==> src/rtl/vga_timing_gen.sv <==
// VGA timing generator and framebuffer scan-out: pixel-clock enable, h/v counters, RAM address
// generation with optional 2x replication, and sync/colour re-timed by the RAM read latency.
module vga_timing_gen #(
  parameter int unsigned CLK_DIV  = 4,
  parameter int unsigned H_ACTIVE = 640,
  parameter int unsigned H_FP     = 16,
  parameter int unsigned H_SYNC   = 96,
  parameter int unsigned H_BP     = 48,
  parameter int unsigned V_ACTIVE = 480,
  parameter int unsigned V_FP     = 10,
  parameter int unsigned V_SYNC   = 2,
  parameter int unsigned V_BP     = 33,
  parameter int unsigned HS_POL   = 0,
  parameter int unsigned VS_POL   = 0,
  parameter int unsigned IMG_W    = 320,
  parameter int unsigned IMG_H    = 240,
  parameter int unsigned IMG_X    = 0,
  parameter int unsigned IMG_Y    = 0,
  parameter int unsigned SCALE    = 1,
  parameter int unsigned RAM_LAT  = 1,
  parameter int unsigned PIX_W    = 12
) (
  input  logic             clk,
  input  logic             rst,
  input  logic [PIX_W-1:0] ram_pixel,
  output logic [7:0]       row_read,
  output logic [8:0]       col_read,
  output logic             rd_en,
  output logic             vga_hs,
  output logic             vga_vs,
  output logic [3:0]       vga_r,
  output logic [3:0]       vga_g,
  output logic [3:0]       vga_b,
  output logic             h_free,
  output logic             v_free,
  output logic             frame_start,
  output logic             line_start
);

  localparam int unsigned H_TOTAL = H_ACTIVE + H_FP + H_SYNC + H_BP;
  localparam int unsigned V_TOTAL = V_ACTIVE + V_FP + V_SYNC + V_BP;
  localparam int unsigned DIV_W   = (CLK_DIV > 1) ? $clog2(CLK_DIV) : 1;
  localparam int unsigned HC_W    = $clog2(H_TOTAL);
  localparam int unsigned VC_W    = $clog2(V_TOTAL);
  localparam int unsigned PIPE    = RAM_LAT + 2;

  logic [DIV_W-1:0] div_q;
  logic [HC_W-1:0]  hc_q;
  logic [VC_W-1:0]  vc_q;
  logic             pix_ce, hc_last, vc_last;

  // Gated by rst so CLK_DIV=1 cannot strobe while held in reset.
  assign pix_ce  = !rst && (32'(div_q) == CLK_DIV - 1);
  assign hc_last = (32'(hc_q) == H_TOTAL - 1);
  assign vc_last = (32'(vc_q) == V_TOTAL - 1);

  always_ff @(posedge clk or posedge rst) begin
    if (rst) begin
      div_q <= '0;
      hc_q  <= '0;
      vc_q  <= '0;
    end else begin
      div_q <= pix_ce ? '0 : div_q + 1'b1;
      if (pix_ce) begin
        hc_q <= hc_last ? '0 : hc_q + 1'b1;
        if (hc_last) vc_q <= vc_last ? '0 : vc_q + 1'b1;
      end
    end
  end

  logic [31:0] hx, vy;
  logic [8:0]  col_nxt;
  logic [7:0]  row_nxt;
  logic        in_win, hs_raw, vs_raw;

  // Offsets wrap to large values left of / above the image, so one compare covers both edges.
  always_comb begin
    hx      = 32'(hc_q) - IMG_X;
    vy      = 32'(vc_q) - IMG_Y;
    in_win  = (32'(hc_q) < H_ACTIVE) && (32'(vc_q) < V_ACTIVE) &&
              (hx < IMG_W * SCALE) && (vy < IMG_H * SCALE);
    col_nxt = 9'((SCALE == 2) ? (hx >> 1) : hx);
    row_nxt = 8'((SCALE == 2) ? (vy >> 1) : vy);
    hs_raw  = (32'(hc_q) >= H_ACTIVE + H_FP) && (32'(hc_q) < H_ACTIVE + H_FP + H_SYNC);
    vs_raw  = (32'(vc_q) >= V_ACTIVE + V_FP) && (32'(vc_q) < V_ACTIVE + V_FP + V_SYNC);
  end

  assign h_free      = (32'(hc_q) < H_ACTIVE);
  assign v_free      = (32'(vc_q) < V_ACTIVE);
  assign line_start  = pix_ce && (hc_q == '0);
  assign frame_start = pix_ce && (hc_q == '0) && (vc_q == '0);

  logic [PIPE-1:0]  hs_p, vs_p;
  logic [RAM_LAT:0] win_p;
  logic [11:0]      rgb_q;

  // Stage 0 lines up with the address register; stage RAM_LAT with valid ram_pixel.
  always_ff @(posedge clk or posedge rst) begin
    if (rst) begin
      row_read <= '0;
      col_read <= '0;
      hs_p     <= '0;
      vs_p     <= '0;
      win_p    <= '0;
      rgb_q    <= '0;
    end else if (pix_ce) begin
      row_read <= in_win ? row_nxt : '0;
      col_read <= in_win ? col_nxt : '0;
      hs_p[0]  <= hs_raw;
      vs_p[0]  <= vs_raw;
      win_p[0] <= in_win;
      for (int k = 1; k < PIPE; k++) begin
        hs_p[k] <= hs_p[k-1];
        vs_p[k] <= vs_p[k-1];
      end
      for (int k = 1; k <= RAM_LAT; k++) win_p[k] <= win_p[k-1];
      rgb_q <= win_p[RAM_LAT] ? ram_pixel[11:0] : '0;
    end
  end

  assign rd_en  = pix_ce && win_p[0];
  assign vga_hs = hs_p[PIPE-1] ^ (HS_POL == 0);
  assign vga_vs = vs_p[PIPE-1] ^ (VS_POL == 0);
  assign vga_r  = rgb_q[11:8];
  assign vga_g  = rgb_q[7:4];
  assign vga_b  = rgb_q[3:0];

endmodule

==> config.mk <==
export PLATFORM = asap7
export DESIGN_NAME = vga_timing_gen
export DESIGN_NICKNAME = d
export VERILOG_FILES = /design/src/rtl/vga_timing_gen.sv
export SDC_FILE = /design/constraint.sdc
export NUM_CORES = 1
export LEC_CHECK = 0
export ABC_AREA = 1
export BUFFER_PORTS_ARGS = -buffer_cell BUFx2_ASAP7_75t_R
export CAP_MARGIN = 15
export CELL_PAD_IN_SITES_DETAIL_PLACEMENT = 2
export CELL_PAD_IN_SITES_GLOBAL_PLACEMENT = 2
export CORE_UTILIZATION = 35
export CORNER = TC
export DETAILED_ROUTE_END_ITERATION = 10
export HOLD_SLACK_MARGIN = 2.0
export PLACE_DENSITY_LB_ADDON = 0.3
export REMOVE_ABC_BUFFERS = 1
export SLEW_MARGIN = 20
export SYNTH_ARGS = -nofsm -noshare
export SYNTH_HDL_FRONTEND = slang
export SYNTH_SLANG_ARGS = --single-unit
==> constraint.sdc <==
# times in ps, capacitances in fF
create_clock -name clk -period 250 [get_ports clk]
set_clock_uncertainty 5 [all_clocks]
set_input_delay 50 -clock clk [delete_from_list [all_inputs] [get_ports clk]]
set_output_delay 50 -clock clk [all_outputs]
set_load 1 [all_outputs]
==> tab_implementation.tex <==
\begin{tabular}{lr}
\hline
Metric & Value \\
\hline
\multicolumn{2}{l}{\textbf{Status}} \\
Run status & complete, but fails checks \\
Failing checks & negative setup slack \\
\multicolumn{2}{l}{\textbf{Power and ir drop}} \\
Static leakage & 52.7 nW \\
Switching Fraction & between 30 and 40\% \\
Flop pwr share & roughly 37\% \\
Net switching power & 0.200 mW \\
Internal & 0.395 mW \\
Fraction of power consumed by combinational cells & between 20\% and 30\% \\
Pwr Density & $\sim$9600 mW/mm\^{}2 \\
Maximum vdd drop & approximately 0.0039 V \\
Clock Power Share & a little over a third \\
\multicolumn{2}{l}{\textbf{Timing}} \\
Worst-Margin Slew & 90.3 ps \\
Final Hold Viols & 0 \\
RSZ-0062 raised after global routing & true \\
Aggregate negative setup slack & -314 ps \\
Post-route worst hold slack & 16.2 ps \\
Worst Setup Slack, final & -49.3 ps \\
Final setup vio count & 28 \\
Share of the cycle needed by the critical path after routing & 120\% \\
Peak clock frequency supported by timing & roughly 3.3 GHz \\
Number of pins exceeding their max-slew limit in the final report & 0 \\
Worst rel slew slack & around 72\% \\
Time the final worst path needs with I/O delays and setup & between 200 and 300 ps \\
\multicolumn{2}{l}{\textbf{Floorplanning}} \\
Area of the placeable core & 125 um\^{}2 \\
Chip height & about 13 um \\
Width of the chip & between 10 and 15 um \\
Initial standard-cell utilization of the core & between 30\% and 40\% \\
Die area & 178 um\^{}2 \\
I/O pin count & 50 \\
Std cell rows & 41 \\
\multicolumn{2}{l}{\textbf{Route}} \\
Detailed Routing Iterations Pass 1 & 3 \\
Via count of the routed design & between 3k and 4k \\
DRC violations left & 0 \\
Vias/cell & 5.74 \\
Final routed wire length divided by cell count & between 1.5 and 2 um \\
Wire length after detailed routing & $\sim$1.1 mm \\
Iter 0 DRT Violations & 36 \\
Count of antenna-violating nets left after detailed routing & 0 \\
\multicolumn{2}{l}{\textbf{Setup path}} \\
Sort of element at the end of the critical path & primary output \\
Slowest CP cell & DFFASRHQNx1\_ASAP7\_75t\_R \\
Maximum cell stage delay along the critical path & between 60 and 70 ps \\
Slack of the worst reg-to-reg path & -21 ps \\
Kind of launch point of the worst setup path & flop \\
Series of cell instances along the critical path & AND2x2, AND3x1, AND3x1, AND2x2, BUFx3 \\
Worst Path Arrival & between 200 and 250 ps \\
Required time of the critical path & 195 ps \\
Crit Path Class & flop to primary output \\
Largest fanout of any net on the critical path & 2 \\
\multicolumn{2}{l}{\textbf{Synth}} \\
Total of warnings raised by yosys & 1 \\
Total standard cell area after synthesis & $\sim$45 um\^{}2 \\
Fraction of synthesis flops using an asynchronous set or reset pin & 100\% \\
Dominant cell by count in the synthesized netlist & DFFASRHQNx1\_ASAP7\_75t\_R \\
Cells after Synth & approximately 300 \\
Commonest cells in the netlist & DFFASRHQNx1\_ASAP7\_75t\_R (59), INVx1\_ASAP7\_75t\_R (51), NOR2x1\_ASAP7\_75t\_R (22) \\
Top-area cell type share of the netlist area & 49.6\% \\
Number of synthesized register bits & 59 \\
Post-synthesis cell type with the largest combined area & DFFASRHQNx1\_ASAP7\_75t\_R \\
Largest cells by area after synthesis & DFFASRHQNx1\_ASAP7\_75t\_R (50\%), OAI22x1\_ASAP7\_75t\_R (6.1\%), INVx1\_ASAP7\_75t\_R (4.9\%), NOR2x1\_ASAP7\_75t\_R (4.3\%), AND3x1\_ASAP7\_75t\_R (4.1\%) \\
Synthesized area divided by synthesized cell count & approximately 0.15 um\^{}2 \\
Sequential share of the synthesized area & between 40\% and 50\% \\
Predominant post-synthesis flop cell & DFFASRHQNx1\_ASAP7\_75t\_R \\
Distinct cells, synth & 28 \\
\multicolumn{2}{l}{\textbf{Cells and area}} \\
Final nets & 489 \\
Final Cell Area & just over 60 um\^{}2 \\
Number of non-filler instances in the completed layout & $\sim$560 \\
Syn-to-layout area delta & 36.9\% \\
Core utilization of the finished layout & between 40\% and 50\% \\
Number of antenna diodes & 0 \\
Share of layout cells above drive strength 1 & a little over 40\% \\
\multicolumn{2}{l}{\textbf{Clock tree}} \\
Clock tree from TritonCTS & done \\
Clock H-tree levels & 3 \\
Clock transition at the register clock pins on the worst setup and hold paths after CTS & slightly below 20 ps \\
Number of buffers added by the clock tree synthesis step & 9 \\
Maximum number of buffers from clock root to sink & 2 \\
Clock network latency to the later pin of the worst-skew pair & approximately 60 ps \\
Clock root buffer & BUFx4\_ASAP7\_75t\_R \\
Sinks on the clock net & 59 \\
\multicolumn{2}{l}{\textbf{Placed design}} \\
Routability Congestion & approximately 0.52 \\
HPWL after detailed placement & around 720 um \\
Area of placed instances & between 50 and 60 um\^{}2 \\
Total placed cells including tap cells & $\sim$510 \\
Count of buffers from port buffering & between 40 and 50 \\
\multicolumn{2}{l}{\textbf{Global routing}} \\
Total global routing track utilization & 7.49\% \\
Remaining Overflow, GRT & 0 \\
Vias in the first global route & between 3k and 4k \\
Wire length of the first global-routing pass & around 1.7 mm \\
Largest net degree at the start of global routing & 30 \\
\multicolumn{2}{l}{\textbf{Flow run}} \\
Number of max-capacitance violations reported & 0 \\
\multicolumn{2}{l}{\textbf{Min path}} \\
Worst min-delay path category & input port to flop \\
\hline
\end{tabular}
## critical path, delay by kind of cell, from the launching register on
kind                   cells  cell delay (ps)
AND/OR/NAND/NOR            4              105
flip-flops                 1               62
buffers and inverters      1               17
## state kept, by name, indices dropped and copies added (netlist names)
name,cells
rgb_q,12
hc_q,10
vc_q,10
col_read,9
row_read,8
hs_p,3
vs_p,3
div_q,2
win_p,2
## final cells by class
class	instances	area [um^2]
Fill cell	839	63.2
Sequential cell	59	22.4
Multi-Input combinational cell	167	19.2
Timing Repair Buffer	125	11.0
Tie cell	59	2.58
Inverter	54	2.54
Tap cell	82	2.39
Clock buffer	15	1.59
Clock inverter	1	0.0729
## cell families (layout without fill, tap and decap cells)
group | count (synthesis) | in the layout | share of synthesized area (%)
and+or+nand+nor | 93 | 93 | 21.2
buffers and inverters | 70 | 195 | 8.90
AOI/OAI and AO/OA | 62 | 62 | 15.9
DFF | 59 | 59 | 49.6
xor gates and xnor gates | 12 | 12 | 4.27
other | 1 | 59 | 0.0971
## power groups by stage
stage	clock, mW	sequential (mW)	combinational [mW]
global placement	0	0.231	0.132
global route	0.224	0.220	0.175
detailed placement	0	0.231	0.133
finish	0.211	0.218	0.165
floorplan	0	0.240	0.0765
CTS	0.215	0.220	0.154
## path summary, 6_finish.rpt
check	from	endpoint	cells after the start
setup / recovery	vc_q[8]	frame_start	5
hold / removal	ram_pixel[0]	rgb_q[0]	3
setup reg to reg	div_q[0]	hc_q[5]	8
hold reg to reg	row_read[3]	row_read[3]	1
max in group asynchronous	rst	vc_q[4]	5
min in group asynchronous	rst	col_read[6]	4
## through the flow
step	power (mW)	setup WS, ps
finish	0.595	-49.3
CTS	0.589	-52.8
detailed placement	0.365	-11.4
floorplan	0.317	-155
global placement	0.363	-4.02
global route	0.619	-57.7
## layout by cell type (no fill, tap or decap), drive strengths merged
cell type / count
BUF: 140
DFFASRHQN: 59
TIEHI: 59
INV: 55
NOR2: 28
NAND2: 24
AND3: 21
OAI22: 19
AO21: 18
OAI21: 15
XOR2: 11
AND2: 6
OA21: 5
AOI21: 5
OR3: 4
NAND3: 3
AND4: 3
NOR3: 3
OR5: 1
XNOR2: 1
## repair_timing
action	in CTS	in global routing
pin swaps	8	8
setup buffers	25	11
cloned	1	1
hold buffers	1	1
gates resized for setup	23	14
endpoints found under the hold margin	3	3
endpoints found under the setup margin	17	48
## layer usage
metal	vias up	GRT usage, %	wire, um
M1	1240	-	-
M2	1848	16.9	450
M3	107	15.4	548
M4	30	1.86	48
M5	0	2.50	23
M6	0	0	0
M7	-	0	0
Power figures use the tool's default switching activity.
